## config.mk

```make
export PLATFORM = asap7
export DESIGN_NAME = baud_rate_generator
export DESIGN_NICKNAME = d
export VERILOG_FILES = /design/src/rtl/baud_rate_generator_pkg.sv /design/src/rtl/baud_rate_generator.sv
export SDC_FILE = /design/constraint.sdc
export NUM_CORES = 1
export LEC_CHECK = 0
export BUFFER_PORTS_ARGS = -buffer_cell BUFx2_ASAP7_75t_R
export CAP_MARGIN = 5
export CELL_PAD_IN_SITES_DETAIL_PLACEMENT = 1
export CELL_PAD_IN_SITES_GLOBAL_PLACEMENT = 2
export CORE_ASPECT_RATIO = 1.2
export CORE_MARGIN = 2
export CORE_UTILIZATION = 35
export CORNER = WC
export CTS_CLUSTER_DIAMETER = 10
export CTS_CLUSTER_SIZE = 16
export DETAILED_ROUTE_END_ITERATION = 8
export GPL_TIMING_DRIVEN = 0
export PLACE_DENSITY = 0.79
export SLEW_MARGIN = 20
export SYNTH_ARGS = -nofsm -noshare
export SYNTH_HDL_FRONTEND = slang
export SYNTH_SLANG_ARGS = --single-unit
```

## constraint.sdc

```tcl
# times in ps, capacitances in fF
create_clock -name pclk -period 791 [get_ports pclk]
set_input_delay 158.2 -clock pclk [delete_from_list [all_inputs] [get_ports pclk]]
set_output_delay 158.2 -clock pclk [all_outputs]
set_load 0.5 [all_outputs]
```

## src/rtl/baud_rate_generator_pkg.sv

```systemverilog
// Shared SPI definitions: mode encodings, divisor width and the half-period helper.
package baud_rate_generator_pkg;

    localparam int unsigned DivWidth = 12;

    typedef enum logic [1:0] {
        ModeRun  = 2'b00,
        ModeWait = 2'b01,
        ModeStop = 2'b10
    } spi_mode_e;

    // Half sclk period in pclk cycles: (sppr+1) << spr, at most 8 << 7 = 1024.
    function automatic logic [DivWidth-1:0] half_period(input logic [2:0] sppr,
                                                        input logic [2:0] spr);
        logic [DivWidth-1:0] base;
        base = {{(DivWidth-3){1'b0}}, sppr} + DivWidth'(1);
        return base << spr;
    endfunction

endpackage

```

## src/rtl/baud_rate_generator.sv

```systemverilog
// SPI baud rate generator: divides pclk down to sclk and emits one-pclk strobes
// ahead of each sclk edge for the shift-in and shift-out logic.
module baud_rate_generator
    import baud_rate_generator_pkg::*;
(
    input  logic                pclk,
    input  logic                preset_n,
    input  logic [1:0]          spi_mode,
    input  logic                spiswai,
    input  logic [2:0]          sppr,
    input  logic [2:0]          spr,
    input  logic                cpol,
    input  logic                cpha,
    input  logic                ss,
    output logic                sclk,
    output logic                miso_receive_sclk,
    output logic                miso_receive_sclk0,
    output logic                mosi_send_sclk,
    output logic                mosi_send_sclk0,
    output logic [DivWidth-1:0] baud_rate_divisor
);

    logic [DivWidth-1:0] half;
    logic [DivWidth-1:0] half_m1;
    logic [DivWidth-1:0] count_q, count_d;
    logic                sclk_q, sclk_d;
    logic                run;
    logic                run_eff;
    logic                at_limit;
    logic                sclk_edge;

    // cpha only matters to the consumers of the strobes.
    logic unused_cpha;
    assign unused_cpha = cpha;

    // Divider setting and run qualification.
    always_comb begin
        half              = half_period(sppr, spr);
        half_m1           = half - DivWidth'(1);
        baud_rate_divisor = half << 1;
        run               = !ss && ((spi_mode == ModeRun) ||
                                    ((spi_mode == ModeWait) && !spiswai));
        // Strobes must stay low while reset is held, so gate run with it.
        run_eff           = run && preset_n;
        // >= rather than == so a shrinking half toggles at once instead of wrapping.
        at_limit          = (count_q >= half_m1);
        sclk_edge         = run_eff && at_limit;
    end

    // Next-state for the period counter and sclk.
    always_comb begin
        count_d = count_q;
        sclk_d  = sclk_q;
        if (!run) begin
            count_d = '0;
            sclk_d  = cpol;
        end else if (at_limit) begin
            count_d = '0;
            sclk_d  = ~sclk_q;
        end else begin
            count_d = count_q + DivWidth'(1);
        end
    end

    // State register with asynchronous reset.
    always_ff @(posedge pclk or negedge preset_n) begin
        if (!preset_n) begin
            count_q <= '0;
            sclk_q  <= 1'b0;
        end else begin
            count_q <= count_d;
            sclk_q  <= sclk_d;
        end
    end

    // Strobe decode: the pair fired depends on which sclk edge comes next.
    always_comb begin
        miso_receive_sclk  = 1'b0;
        miso_receive_sclk0 = 1'b0;
        mosi_send_sclk     = 1'b0;
        mosi_send_sclk0    = 1'b0;
        if (sclk_edge) begin
            if (!sclk_q) begin
                // Rising edge follows.
                miso_receive_sclk = 1'b1;
                mosi_send_sclk0   = 1'b1;
            end else begin
                // Falling edge follows.
                miso_receive_sclk0 = 1'b1;
                mosi_send_sclk     = 1'b1;
            end
        end
    end

    assign sclk = sclk_q;

endmodule

```

## asap7_excerpts/config.mk

```make
# From asap7/config.mk (excerpt)
# The design's config.mk overrides what is set with ?=.
export DONT_USE_CELLS          = *x1p*_ASAP7* *xp*_ASAP7*
export DONT_USE_CELLS          += SDF* ICG*
export PLACE_DENSITY ?= 0.60
export MIN_ROUTING_LAYER       ?= M2
export MIN_CLK_ROUTING_LAYER   ?= M4
export MAX_ROUTING_LAYER       ?= M7
```

## asap7_excerpts/tech.lef

```lef
# From asap7/lef/asap7_tech_1x_201209.lef (excerpt)
LAYER M1
  TYPE ROUTING ;
  DIRECTION VERTICAL ;
  PITCH 0.036 ;
  WIDTH 0.018 ;
END M1
LAYER M2
  TYPE ROUTING ;
  DIRECTION HORIZONTAL ;
  WIDTH 0.018 ;
  PITCH 0.045 0.036 ;
END M2
LAYER M3
  TYPE ROUTING ;
  DIRECTION VERTICAL ;
  PITCH 0.036 ;
  WIDTH 0.018 ;
END M3
LAYER M4
  TYPE ROUTING ;
  DIRECTION HORIZONTAL ;
  PITCH 0.048 ;
  WIDTH 0.024 ;
END M4
LAYER M5
  TYPE ROUTING ;
  DIRECTION VERTICAL ;
  PITCH 0.048 ;
  WIDTH 0.024 ;
END M5
LAYER M6
  TYPE ROUTING ;
  DIRECTION HORIZONTAL ;
  PITCH 0.064 ;
  WIDTH 0.032 ;
END M6
LAYER M7
  TYPE ROUTING ;
  DIRECTION VERTICAL ;
  PITCH 0.064 ;
  WIDTH 0.032 ;
  TYPE ROUTING ;
  DIRECTION VERTICAL ;
END M7
# From asap7/lef/asap7sc7p5t_28_R_1x_220121a.lef (excerpt)
SITE asap7sc7p5t
  CLASS CORE ;
  SIZE 0.054 BY 0.270 ;
END asap7sc7p5t
```

## asap7_excerpts/setRC.tcl

```tcl
# From asap7/setRC.tcl (excerpt)
# kohm/um and fF/um, for estimates until the routed wires are extracted.
set_layer_rc -layer M2 -resistance 4.62311E-02 -capacitance 1.84542E-01
set_layer_rc -layer M3 -resistance 3.63251E-02 -capacitance 1.53955E-01
set_layer_rc -layer M4 -resistance 2.03083E-02 -capacitance 1.89434E-01
set_layer_rc -layer M5 -resistance 1.93005E-02 -capacitance 1.71593E-01
set_layer_rc -layer M6 -resistance 1.18619E-02 -capacitance 1.76146E-01
set_layer_rc -layer M7 -resistance 1.25311E-02 -capacitance 1.47030E-01
set_wire_rc -signal -resistance 3.23151E-02 -capacitance 1.73323E-01
set_wire_rc -clock -resistance 5.13971E-02 -capacitance 1.44549E-01
```

## asap7_excerpts/cells.lib

```liberty
/* Excerpt of the cell library that the flow read, with its values unchanged. It holds, for a
   selection of cell families, the type with the most instances after synthesis of the first run.
   Some cells of the worst setup path after layout of the first run are included. Some of that
   path's arcs have their delay table, in full. Where several tables fit an arc's edges, the slowest
   sets its delay; tables that set no delay on this path are left out. All files have the units and
   conditions of the first. Everything else is left out. */
/* asap7/lib/NLDM/asap7sc7p5t_AO_RVT_SS_nldm_211120.lib.gz */
library (asap7sc7p5t_AO_RVT_SS_nldm_211120) {
  delay_model : table_lookup;
  capacitive_load_unit (1,ff);
  leakage_power_unit : "1pW";
  time_unit : "1ps";
  voltage_unit : "1V";
  input_threshold_pct_fall : 50;
  input_threshold_pct_rise : 50;
  nom_temperature : 100;
  nom_voltage : 0.63;
  output_threshold_pct_fall : 50;
  output_threshold_pct_rise : 50;
  slew_lower_threshold_pct_fall : 10;
  slew_lower_threshold_pct_rise : 10;
  slew_upper_threshold_pct_fall : 90;
  slew_upper_threshold_pct_rise : 90;
  operating_conditions (PVT_0P63V_100C) {
    process : 1;
    temperature : 100;
    voltage : 0.63;
  }
  lu_table_template (delay_template_7x7_x1) {
    variable_1 : input_net_transition;
    variable_2 : total_output_net_capacitance;
  }
  cell (AO21x1_ASAP7_75t_R) {
    area : 0.08748;
    leakage_power () {
      value : 1595.57;
    }
    pin (Y) {
      direction : output;
      function : "(A1 * A2) + (B)";
    }
    pin (A1) {
      direction : input;
      capacitance : 0.514506;
    }
    pin (A2) {
      direction : input;
      capacitance : 0.528252;
    }
    pin (B) {
      direction : input;
      capacitance : 0.529141;
    }
  }
  cell (AO22x2_ASAP7_75t_R) {
    area : 0.1458;
    pin (Y) {
      direction : output;
      function : "(A1 * A2) + (B1 * B2)";
      timing () {
        related_pin : "B1";
        timing_sense : positive_unate;
        timing_type : combinational;
        when : "(!A1 * A2 * B2)";
        cell_fall (delay_template_7x7_x1) {
          index_1 ("5, 10, 20, 40, 80, 160, 320");
          index_2 ("1.44, 2.88, 5.76, 11.52, 23.04, 46.08, 92.16");
          values ( \
            "39.2768, 44.6756, 53.4801, 68.7489, 97.3075, 153.38, 265.056", \
            "40.5514, 45.9661, 54.7495, 70.0147, 98.577, 154.651, 266.331", \
            "43.3722, 48.7819, 57.6023, 72.8685, 101.441, 157.52, 269.203", \
            "49.7763, 55.1813, 63.9769, 79.2669, 107.851, 163.938, 275.624", \
            "61.0953, 66.6072, 75.5054, 90.9078, 119.425, 175.512, 287.199", \
            "76.5753, 82.4196, 91.7087, 107.373, 136.285, 192.459, 304.036", \
            "97.4397, 103.845, 113.779, 129.86, 158.834, 215.178, 327.122" \
          );
        }
      }
    }
    pin (A1) {
      direction : input;
      capacitance : 0.470834;
    }
    pin (A2) {
      direction : input;
      capacitance : 0.516788;
    }
    pin (B1) {
      direction : input;
      capacitance : 0.504317;
    }
    pin (B2) {
      direction : input;
      capacitance : 0.543511;
    }
  }
}
/* asap7/lib/NLDM/asap7sc7p5t_INVBUF_RVT_SS_nldm_220122.lib.gz */
library (asap7sc7p5t_INVBUF_RVT_SS_nldm_211120) {
  lu_table_template (delay_template_7x7_x1) {
    variable_1 : input_net_transition;
    variable_2 : total_output_net_capacitance;
  }
  cell (BUFx2_ASAP7_75t_R) {
    area : 0.0729;
    leakage_power () {
      value : 1885.9;
    }
    pin (Y) {
      direction : output;
      function : "A";
    }
    pin (A) {
      direction : input;
      capacitance : 0.5065;
    }
  }
  cell (BUFx6f_ASAP7_75t_R) {
    area : 0.1458;
    pin (Y) {
      direction : output;
      function : "A";
      timing () {
        related_pin : "A";
        timing_sense : positive_unate;
        timing_type : combinational;
        cell_fall (delay_template_7x7_x1) {
          index_1 ("5, 10, 20, 40, 80, 160, 320");
          index_2 ("2.88, 5.76, 11.52, 23.04, 46.08, 92.16, 184.32");
          values ( \
            "23.4347, 26.8166, 32.4494, 42.4492, 61.4884, 99.0754, 174.014", \
            "25.3251, 28.6431, 34.2268, 44.2316, 63.2571, 100.827, 175.808", \
            "28.8082, 32.1925, 37.8381, 47.8333, 66.8814, 104.484, 179.415", \
            "35.6888, 39.0962, 44.7122, 54.6717, 73.7153, 111.175, 186.126", \
            "45.8207, 49.4843, 55.4354, 65.6246, 84.6795, 122.125, 197.015", \
            "59.1864, 63.2342, 69.599, 80.1976, 99.4632, 136.81, 211.456", \
            "76.2117, 80.7925, 87.8708, 99.0524, 118.571, 156.154, 230.7" \
          );
        }
      }
    }
    pin (A) {
      direction : input;
      capacitance : 1.11924;
    }
  }
}
/* asap7/lib/NLDM/asap7sc7p5t_SEQ_RVT_SS_nldm_220123.lib */
library (asap7sc7p5t_SEQ_RVT_SS_nldm_220123) {
  cell (DFFASRHQNx1_ASAP7_75t_R) {
    area : 0.37908;
    leakage_power () {
      value : 4004.39;
    }
    pin (QN) {
      direction : output;
      function : "IQN";
    }
    pin (CLK) {
      direction : input;
      capacitance : 0.433982;
    }
    pin (D) {
      direction : input;
      capacitance : 0.527811;
    }
    pin (RESETN) {
      direction : input;
      capacitance : 0.704025;
    }
    pin (SETN) {
      direction : input;
      capacitance : 1.02641;
    }
    ff (IQN,IQNN) {
      clear : "!SETN";
      clocked_on : "CLK";
      next_state : "!D";
      preset : "!RESETN";
    }
  }
}
/* asap7/lib/NLDM/asap7sc7p5t_SIMPLE_RVT_SS_nldm_211120.lib.gz */
library (asap7sc7p5t_SIMPLE_RVT_SS_nldm_211120) {
  lu_table_template (delay_template_7x7_x1) {
    variable_1 : input_net_transition;
    variable_2 : total_output_net_capacitance;
  }
  cell (AND2x2_ASAP7_75t_R) {
    area : 0.08748;
    leakage_power () {
      value : 2258.46;
    }
    pin (Y) {
      direction : output;
      function : "(A * B)";
    }
    pin (A) {
      direction : input;
      capacitance : 0.447496;
    }
    pin (B) {
      direction : input;
      capacitance : 0.490388;
    }
  }
  cell (OR3x1_ASAP7_75t_R) {
    area : 0.08748;
    leakage_power () {
      value : 1201.74;
    }
    pin (Y) {
      direction : output;
      function : "(A) + (B) + (C)";
    }
    pin (A) {
      direction : input;
      capacitance : 0.549179;
    }
    pin (B) {
      direction : input;
      capacitance : 0.510903;
    }
    pin (C) {
      direction : input;
      capacitance : 0.511424;
    }
  }
  cell (OR4x1_ASAP7_75t_R) {
    area : 0.10206;
    pin (Y) {
      direction : output;
      function : "(A) + (B) + (C) + (D)";
      timing () {
        related_pin : "B";
        timing_sense : positive_unate;
        timing_type : combinational;
        cell_fall (delay_template_7x7_x1) {
          index_1 ("5, 10, 20, 40, 80, 160, 320");
          index_2 ("0.72, 1.44, 2.88, 5.76, 11.52, 23.04, 46.08");
          values ( \
            "53.5933, 59.8954, 70.001, 86.7188, 116.28, 172.637, 284.142", \
            "54.46, 60.7786, 70.8689, 87.5914, 117.189, 173.514, 285.011", \
            "56.2461, 62.5703, 72.6589, 89.3761, 118.943, 175.312, 286.807", \
            "60.2463, 66.5584, 76.6712, 93.4106, 122.963, 179.326, 290.829", \
            "68.0551, 74.5163, 84.7357, 101.497, 131.176, 187.468, 298.966", \
            "79.5323, 86.1476, 96.8014, 114.194, 144.554, 201.183, 312.567", \
            "98.5122, 105.698, 116.668, 134.674, 165.344, 222.549, 334.694" \
          );
        }
      }
    }
    pin (A) {
      direction : input;
      capacitance : 0.553988;
    }
    pin (B) {
      direction : input;
      capacitance : 0.50988;
    }
    pin (C) {
      direction : input;
      capacitance : 0.505853;
    }
    pin (D) {
      direction : input;
      capacitance : 0.524946;
    }
  }
}
```

== After elaboration in Yosys (flattened, before gate mapping) ==
Cells that the tools add are included.

* Magnitude comparators: 1
* Equal/unequal tests: 2
* Add/sub/neg operators: 3
* Bitwise logic cells: 1
* Reduce and logical (&&, ||, !) cells: 8
* Multiplexer cells: 8
* Shift-type cells: 1

{| class="wikitable"
|+ Operators with widths
! kind !! count
|-
| 12-bit two-way mux || 2
|-
| 12-bit by 1-bit adder with 12-bit output, second input constant || 1
|-
| 12-bit >= comparator || 1
|-
| 4-bit by 3-bit left shift with 12-bit output || 1
|-
| 12-bit by 1-bit subtractor with 12-bit output, second input constant || 1
|-
| 1-bit two-way mux || 6
|-
| 3-bit by 1-bit adder with 4-bit output, second input constant || 1
|-
| 1-bit logical AND || 4
|-
| 2-bit by 1-bit == test with 1-bit output, second input constant || 1
|-
| 1-bit zero test || 2
|-
| 2-bit zero test || 1
|-
| 2-bit by 1-bit != test with 1-bit output, second input constant || 1
|-
| 1-bit logical OR || 1
|-
| 1-bit inverter || 1
|}

* Bits of input ports: 14
* Register bits: 13
* Output and inout port bits: 17

== Longest topological paths before layout ==
Gate-level depths: netlist of the first run.

* Depth in word-level cells: 7
* Depth in mapped cells: 10
* Gate-level depth less buffers: 7

== Least setup slack after synthesis of the first run ==
No wires, ideal clock.

* Kind: in2out
* Start point: input spr[1]
* End point: output mosi_send_sclk
* Stages: 10
* Arrival: 564.1 ps
* Buffers on the path: 3
* Slack: 68.7 ps
* Cell sequence: BUFx6f OR2x2 OA211x2 OA211x2 OR4x1 AO21x1 AO22x2 BUFx6f NOR3x1 BUFx2

* Longest elaborated chain between the ends: 5

{| class="wikitable"
|+ Ends and longest elaborated chain
! item !! RTL line !! text
|-
| start: declaration || baud_rate_generator.sv:11 || <nowiki>input logic [2:0] spr,</nowiki>
|-
| 4-bit by 3-bit left shift with 12-bit output || baud_rate_generator_pkg.sv:17 || <nowiki>return base << spr;</nowiki>
|-
| 12-bit by 1-bit subtractor with 12-bit output || baud_rate_generator.sv:39 || <nowiki>half_m1 = half - DivWidth'(1);</nowiki>
|-
| 12-bit >= comparator || baud_rate_generator.sv:46 || <nowiki>at_limit = (count_q >= half_m1);</nowiki>
|-
| 1-bit logical AND || baud_rate_generator.sv:47 || <nowiki>sclk_edge = run_eff && at_limit;</nowiki>
|-
| 1-bit two-way mux || - ||
|-
| end: declaration || baud_rate_generator.sv:18 || <nowiki>output logic mosi_send_sclk,</nowiki>
|}

Every way passes these cells.

== Final worst setup path of the first run ==
* Start point: input sppr[2]
* End point: output mosi_send_sclk

* Longest elaborated chain between the ends: 6

{| class="wikitable"
|+ Ends and longest elaborated chain
! item !! RTL line !! text
|-
| start: declaration || baud_rate_generator.sv:10 || <nowiki>input logic [2:0] sppr,</nowiki>
|-
| 3-bit by 1-bit adder with 4-bit output || baud_rate_generator_pkg.sv:16 || <nowiki>base = {{(DivWidth-3){1'b0}}, sppr} + DivWidth'(1);</nowiki>
|-
| 4-bit by 3-bit left shift with 12-bit output || baud_rate_generator_pkg.sv:17 ||
|-
| 12-bit by 1-bit subtractor with 12-bit output || baud_rate_generator.sv:39 ||
|-
| 12-bit >= comparator || baud_rate_generator.sv:46 ||
|-
| 1-bit logical AND || baud_rate_generator.sv:47 ||
|-
| 1-bit two-way mux || baud_rate_generator.sv:82 || <nowiki>if (sclk_edge) begin</nowiki>
|}

Every way passes these cells.

== Cells and area after synthesis of the first run, for the excerpt's cell types ==
{| class="wikitable"
|+ Cells by type
! library cell !! count !! area (um^2)
|-
| AO21x1 || 19 || 1.662
|-
| AND2x2 || 14 || 1.225
|-
| BUFx2 || 14 || 1.021
|-
| DFFASRHQNx1 || 11 || 4.170
|-
| OR3x1 || 10 || 0.875
|-
| OR4x1 || 3 || 0.306
|-
| BUFx6f || 2 || 0.292
|-
| AO22x2 || 1 || 0.146
|-
| types not in the excerpt (27) || 86 || 9.506
|-
| total || 160 || 19.202
|}

== Cell delays on the worst setup path of the routed design of the first run ==
With extracted wires. A load is pins plus wire; the timer also models wire resistance, so a delay can differ from the table's value at that load.

* Kind: in2out
* Input arrival: 158.2 ps

{| class="wikitable"
|+ Arc by arc
! library cell !! pins !! edges !! input wire delay (ps) !! input transition (ps) !! load capacitance (fF) !! arc delay (ps) !! arrival at the output (ps)
|-
| BUFx2 || A->Y || rise->rise || 0.0 || 0.1 || 1.23 || 21.8 || 180.0
|-
| BUFx3 || A->Y || rise->rise || 0.1 || 15.1 || 8.90 || 42.3 || 222.4
|-
| AND4x1 || B->Y || rise->rise || 0.6 || 49.9 || 2.26 || 64.1 || 287.2
|-
| XNOR2x2 || B->Y || rise->fall || 0.1 || 45.0 || 0.65 || 59.3 || 346.6
|-
| OR4x1 || B->Y || fall->fall || 0.1 || 15.5 || 0.77 || 55.9 || 402.5
|-
| AO21x1 || B->Y || fall->fall || 0.1 || 22.5 || 1.46 || 40.2 || 442.7
|-
| AO22x2 || B1->Y || fall->fall || 0.1 || 22.6 || 3.31 || 50.8 || 493.6
|-
| BUFx6f || A->Y || fall->fall || 0.4 || 28.1 || 8.11 || 36.6 || 530.6
|-
| NOR3x1 || B->Y || fall->rise || 1.4 || 22.7 || 1.52 || 26.6 || 558.6
|-
| BUFx2 || A->Y || rise->rise || 0.1 || 44.3 || 0.53 || 34.4 || 593.2
|-
| BUFx2 || A->Y || rise->rise || 0.0 || 11.5 || 0.81 || 24.5 || 617.7
|}

* Arrival: 617.8 ps
* Data required time: 632.8 ps
* Slack: 15.0 ps

==> metrics.txt, run 1 <==
status=completed; worst slack, placed=1.10 ps; CP max FO=10; largest net degree at the start of global routing=13; Clock Latency Late Sink=59 ps; dominant cell type by area after synthesis=DFFASRHQNx1; drt drc=0; TritonRoute pass-1 iters=3; critical path data required time=633 ps; type of the most critical hold path=in2async; H-tree levels=1; chip height=12.1 um; Peak Freq=1290 MHz; P&R area growth vs syn=22.7%; Port Buffers=27; pwr/cell area=1260 nW/um^2; Syn. warnings=1; CTS hold repair buffers=0; max cap viols=0; CTS root buf=BUFx2; total gr overflow=0; number of nets still failing antenna checks after routing=0; nets=215; TritonCTS clock tree=built; Via-to-Cell Ratio=6.38; Final period util=98.1%; clk buf depth=2; Synth Flop Type=DFFASRHQNx1; drt initial violations=43; Detailed Route WL=492 um; Mean Syn Cell Area=0.120 um^2; I/O pins=31; Post-Syn Area=19.2 um^2; Fin. Hold Viols=0; Final WS setup=15.0 ps; Initial Util=36.6%; count leader, synth=AO21x1; VDD IR max=218 uV; Die Width=10.8 um; FFs w/ async S/R, synth=100%; Critical Path Source Type=input port; gr usage total=4.61%; cts bufs inserted=3; vias in the first global route=1,653; fin crit period=776 ps; Tot Pwr=0.0297 mW; layout cell share with drive strength beyond 1=47.5%; Setup violations, final=0; first-pass GRT wire length=791 um; clock skew=4.29 ps; share of the synthesized area in the top cell type=21.7%; Synth cell types=35; sequential fraction of the synthesis area=21.7%; core area=52.4 um^2; GPL Wtd Cong=0.520; WS Path Type=in2out; Final Max Tran Viols=0; routed vias=1,645; CTS sink cnt=11; Leakage=269 nW; Post-Synthesis Cells=160; arrival time at the worst endpoint=618 ps; WL/cell=1.91 um; n_diodes=0; Worst-path clk slew=32 ps; most frequent cells after synthesis=AO21x1 (19), AND2x2 (14), BUFx2 (14); die area=130 um^2; row count=29; RSZ-0062 raised after global routing=false; critical path endpoint category=primary output; relative slew slack=69.8%; Area contributors post-synth=DFFASRHQNx1 (22%), AO21x1 (8.7%), AND2x2 (6.4%); post-route setup TNS=0 ps; HPWL Detailed=417 um; Least-Margin Pin Slew=96.6 ps; flops & latches, synth=11
==> state kept, by name (all words and copies together), names as in the netlist <==
signal / count
count_q: 10
sclk: 1
==> power by group <==
group          internal [mW]  total, mW  switching [mW]  leakage (nW)
clock network        0.00398    0.00818         0.00420          3.77
logic                0.00670     0.0136         0.00666           245
registers            0.00761    0.00790        0.000264          20.6
==> critical path, stage by stage <==
cell and delay (ps):
BUFx2 22, BUFx3 42, AND4x1 64, XNOR2x2 59
OR4x1 56, AO21x1 40, AO22x2 51, BUFx6f 37
NOR3x1 27, BUFx2 34, BUFx2 24
==> layout by cell type (no fill, tap or decap) <==
| cell type | n |
|---|---|
| AND2x2 | 14 |
| AND3x1 | 10 |
| AND3x2 | 5 |
| AND4x1 | 3 |
| AND4x2 | 3 |
| AO211x2 | 2 |
| AO21x1 | 18 |
| AO21x2 | 1 |
| AO221x1 | 2 |
| AO22x1 | 3 |
| AO22x2 | 1 |
| AO32x1 | 6 |
| AOI211x1 | 1 |
| AOI21x1 | 3 |
| AOI221x1 | 1 |
| AOI22x1 | 1 |
| BUFx2 | 42 |
| BUFx3 | 2 |
| BUFx6f | 2 |
| DFFASRHQNx1 | 11 |
| INVx1 | 10 |
| MAJx2 | 1 |
| NAND2x1 | 3 |
| NOR2x1 | 1 |
| NOR3x1 | 2 |
| OA211x2 | 4 |
| OA21x2 | 3 |
| OA22x2 | 1 |
| OAI21x1 | 4 |
| OAI22x1 | 1 |
| OR2x2 | 5 |
| OR3x1 | 10 |
| OR4x1 | 3 |
| TIEHIx1 | 11 |
| TIELOx1 | 1 |
| XNOR2x2 | 3 |
| XOR2x2 | 6 |
==> path summary, 6_finish.rpt <==
path                       startpoint        endpoint  slack [ps]  cells past startpoint
hold reg to reg            count_q[0]      count_q[0]         116                      1
max in group asynchronous    preset_n      count_q[1]         665                      1
hold / removal               preset_n      count_q[7]          98                      1
setup / recovery              sppr[2]  mosi_send_sclk          15                     11
setup reg to reg           count_q[1]      count_q[9]         290                      6
min in group pclk          count_q[0]      count_q[0]         116                      1
==> through the flow <==
step                      hold slack [ps]  instances  cell area, um^2  util (%)
after floorplan                       109        170             19.6         -
after global placement                115        255             23.3      44.4
after detailed placement              117        255             23.3      44.4
after CTS                            97.7        259             23.6      45.0
after global routing                 97.2        258             23.6      44.9
final                                98.0        258             23.6      44.9
==> timing repair <==
item	4_1_cts	5_1_grt
endpoints found under the hold margin	0	0
endpoints found under the setup margin	0	2
gates resized for setup	0	3
setup buffers	0	0
==> cells by family after synthesis <==
family | Yosys count | share of synthesized area (%)
and+or+nand+nor | 59 | 28.9
DFF | 11 | 21.7
adders and majority gates | 1 | 0.683
xor gates and xnor gates | 9 | 7.52
buffers and inverters | 26 | 9.11
other | 2 | 0.456
AOI/OAI and AO/OA | 52 | 31.6
==> layout make-up <==
class / instances / area, um^2
fill: 392 / 28.9
timing repair buffer: 27 / 1.97
sequential: 11 / 4.17
tap: 58 / 1.69
tie: 12 / 0.525
inverter: 10 / 0.437
multi-input combinational: 121 / 13.2
clock buffer: 4 / 0.292
buffer: 15 / 1.27
==> routing by layer <==
metal | track usage, % | share of wire [%] | vias up | routed length (um)
M5 | 1.43 | 3.5 | 0 | 17
M2 | 8.53 | 36 | 910 | 175
M4 | 1.17 | 5.5 | 17 | 27
M6 | 0 | 0 | 0 | 0
M7 | 0 | 0 | - | 0
M3 | 10.8 | 55 | 69 | 273
M1 | - | - | 649 | -
(Power assumes the default switching activity.)
==> inputs of run 2 (changes only) <==
PLACE_DENSITY = default   (was 0.79)
PLACE_DENSITY_LB_ADDON = 0.1   (was default)
==> run 2 against run 1 <==
Compared with the run above:
- setup slack gained 6.0 ps
- critical endpoint unchanged
- clock-buffer cell count is the same
- highest routed layer unchanged
- largest power group unchanged
- die area is the same
- core utilization is essentially flat
- largest cell class unchanged
==> metrics.txt, run 2 (synthesis results as in run 1) <==
status=completed; Clk pwr share=27.4% (-0.2 points); max reg flops=10 (unchanged); fin crit period=770 ps (-5.96 ps); layout cell share with drive strength beyond 1=48.0% (+0.50 points); P&R area growth vs syn=22.8% (about the same); first-pass GRT wire length=801 um (+1.3%); DP Area=23.3 um^2 (unchanged); cell-internal power=0.0183 mW (about the same); M2 Usage GRT=8.64% (+0.11 points); TritonRoute pass-1 iters=3 (unchanged); post-CTS setup buffer count=0 (unchanged); Top reg by flops=count_q; commonest cells after routing, fill and taps aside=BUFx2 (42), AO21x1 (18), AND2x2 (14); Die Width=10.8 um (unchanged); TritonCTS clock tree=built; arrival time at the worst endpoint=612 ps (-6 ps); Worst-path clk slew=33 ps (about the same); VDD IR max=215 uV (-1.1%); Setup violations, final=0 (unchanged); max cap viols=0 (unchanged); I/O pins=31 (unchanged); WS Path Type=in2out; vias in the first global route=1,624 (-1.8%); number of nets still failing antenna checks after routing=0 (unchanged); die area=130 um^2 (unchanged); Critical-path top delay cell=OA211x2; most common cell after layout, fill and taps aside=BUFx2; Fin. Hold Viols=0 (unchanged); H-tree levels=1 (unchanged); Comb pwr share=46.0% (+0.2 points); post-route setup TNS=0 ps (unchanged); HPWL Detailed=424 um (+1.8%); relative slew slack=68.6% (-1.2 points); largest net degree at the start of global routing=13 (unchanged); cts bufs inserted=3 (unchanged); nets=215 (unchanged); n_diodes=0 (unchanged); GR Layer Usage M4=1.64% (+0.47 points); pwr/cell area=1260 nW/um^2 (+0.11%); row count=29 (unchanged); gr usage total=4.68% (+0.075 points); design area=23.6 um^2 (about the same); Final period util=97.3% (-0.75 points); CP max FO=10 (unchanged); routed vias=1,632 (-0.79%); Final Max Tran Viols=0 (unchanged); Port Buffers=27 (unchanged); largest stage delay on the critical path=65 ps (about the same); core area=52.4 um^2 (unchanged); Critical Path Source Type=input port; drt drc=0 (unchanged); register share of total power=26.6% (about the same); Least-Margin Pin Slew=100 ps (+3.79 ps); drt initial violations=28 (-35%); total gr overflow=0 (unchanged); critical path data required time=633 ps (about the same); Tot Pwr=0.0297 mW (+0.17%); GPL Wtd Cong=0.514 (-1.1%); Leakage=270 nW (+0.31%); gr busiest metal=M3; Clock Latency Late Sink=60 ps (about the same); chip height=12.1 um (unchanged); type of the most critical hold path=in2async; Peak Freq=1300 MHz (+0.77%); M3 usage=10.8% (-0.046 points); critical path endpoint category=primary output; clock skew=5.94 ps (+1.65 ps); hold slack=96.9 ps (-1.11 ps); Critical Path, Cell by Cell=BUFx6f -> OR2x2 -> OA211x2 -> OA211x2 -> OR4x1 -> AO21x1 -> AO22x2 -> BUFx6f -> NOR3x1 -> BUFx2 -> BUFx2; WL/cell=1.95 um (+2.4%); CTS root buf=BUFx2; Via-to-Cell Ratio=6.33 (-0.79%); Detailed Route WL=504 um (+2.4%); RSZ-0062 raised after global routing=false; Psw=0.0112 mW (+0.35%); switching portion of total power=37.5% (+0.068 points); clk buf depth=2 (unchanged); CTS sink cnt=11 (unchanged); Initial Util=36.6% (unchanged)
run 2: cell count changes in the layout (fill, tap and decap cells not counted):
cell / previous run / this run
AND4x1: 3 / 2
AND4x2: 3 / 4
run 2: power by group through the flow:
| stage | Combinational, mW | Sequential (mW) | Clock [mW] |
|---|---|---|---|
| 3_5_place_dp | 0.0136 | 0.00811 | 0 |
| 3_3_place_gp | 0.0134 | 0.00810 | 0 |
| 4_1_cts | 0.0137 | 0.00791 | 0.00827 |
| 6_report | 0.0137 | 0.00791 | 0.00816 |
| 2_1_floorplan | 0.0102 | 0.00807 | 0 |
| 5_1_grt | 0.0144 | 0.00791 | 0.00888 |
run 2: path summary, 6_finish.rpt:
kind	startpoint	endpoint	slack, ps	depth (start not counted)
max	spr[1]	mosi_send_sclk	21	11
min	preset_n	count_q[9]	97	1
max reg2reg	count_q[0]	count_q[9]	289	6
min reg2reg	count_q[0]	count_q[0]	117	1
max in group asynchronous	preset_n	count_q[2]	663	1
min in group pclk	count_q[0]	count_q[0]	117	1
run 2: layer usage:
layer  part of all wire [%]  wire (um)  up-vias
M7                        0          0        -
M6                        0          0        0
M5                      2.8         14        0
M4                      6.9         35       18
M3                       55        279       58
M2                       35        174      907
M1                        -          -      649
run 2: what timing repair did:
item | CTS | global route
setup endpoints to repair | 0 | 2
hold buffers | 0 | 0
gates resized for setup | 0 | 4
run 2: cell type report:
class | count | area [um^2]
fillers | 387 | 28.9
multi-input cells | 121 | 13.2
flip-flops and latches | 11 | 4.17
repair buffers | 27 | 1.97
well taps | 58 | 1.69
plain buffers | 15 | 1.27
tie cells | 12 | 0.525
inverters | 10 | 0.437
clock buffers | 4 | 0.292
run 2: critical path, delay by kind of cell:
| family | cells | cell delay, ps |
|---|---|---|
| compound gates | 4 | 207 |
| simple gates | 3 | 123 |
| buf+inv | 4 | 119 |
run 2: stage by stage:
step                      instances  util (%)  setup slack, ps
after CTS                       259      45.0             4.91
final                           258      45.0             21.0
after floorplan                 170         -             68.7
after global placement          255      44.4             10.3
after global routing            258      45.0             4.69
after detailed placement        255      44.4             5.79
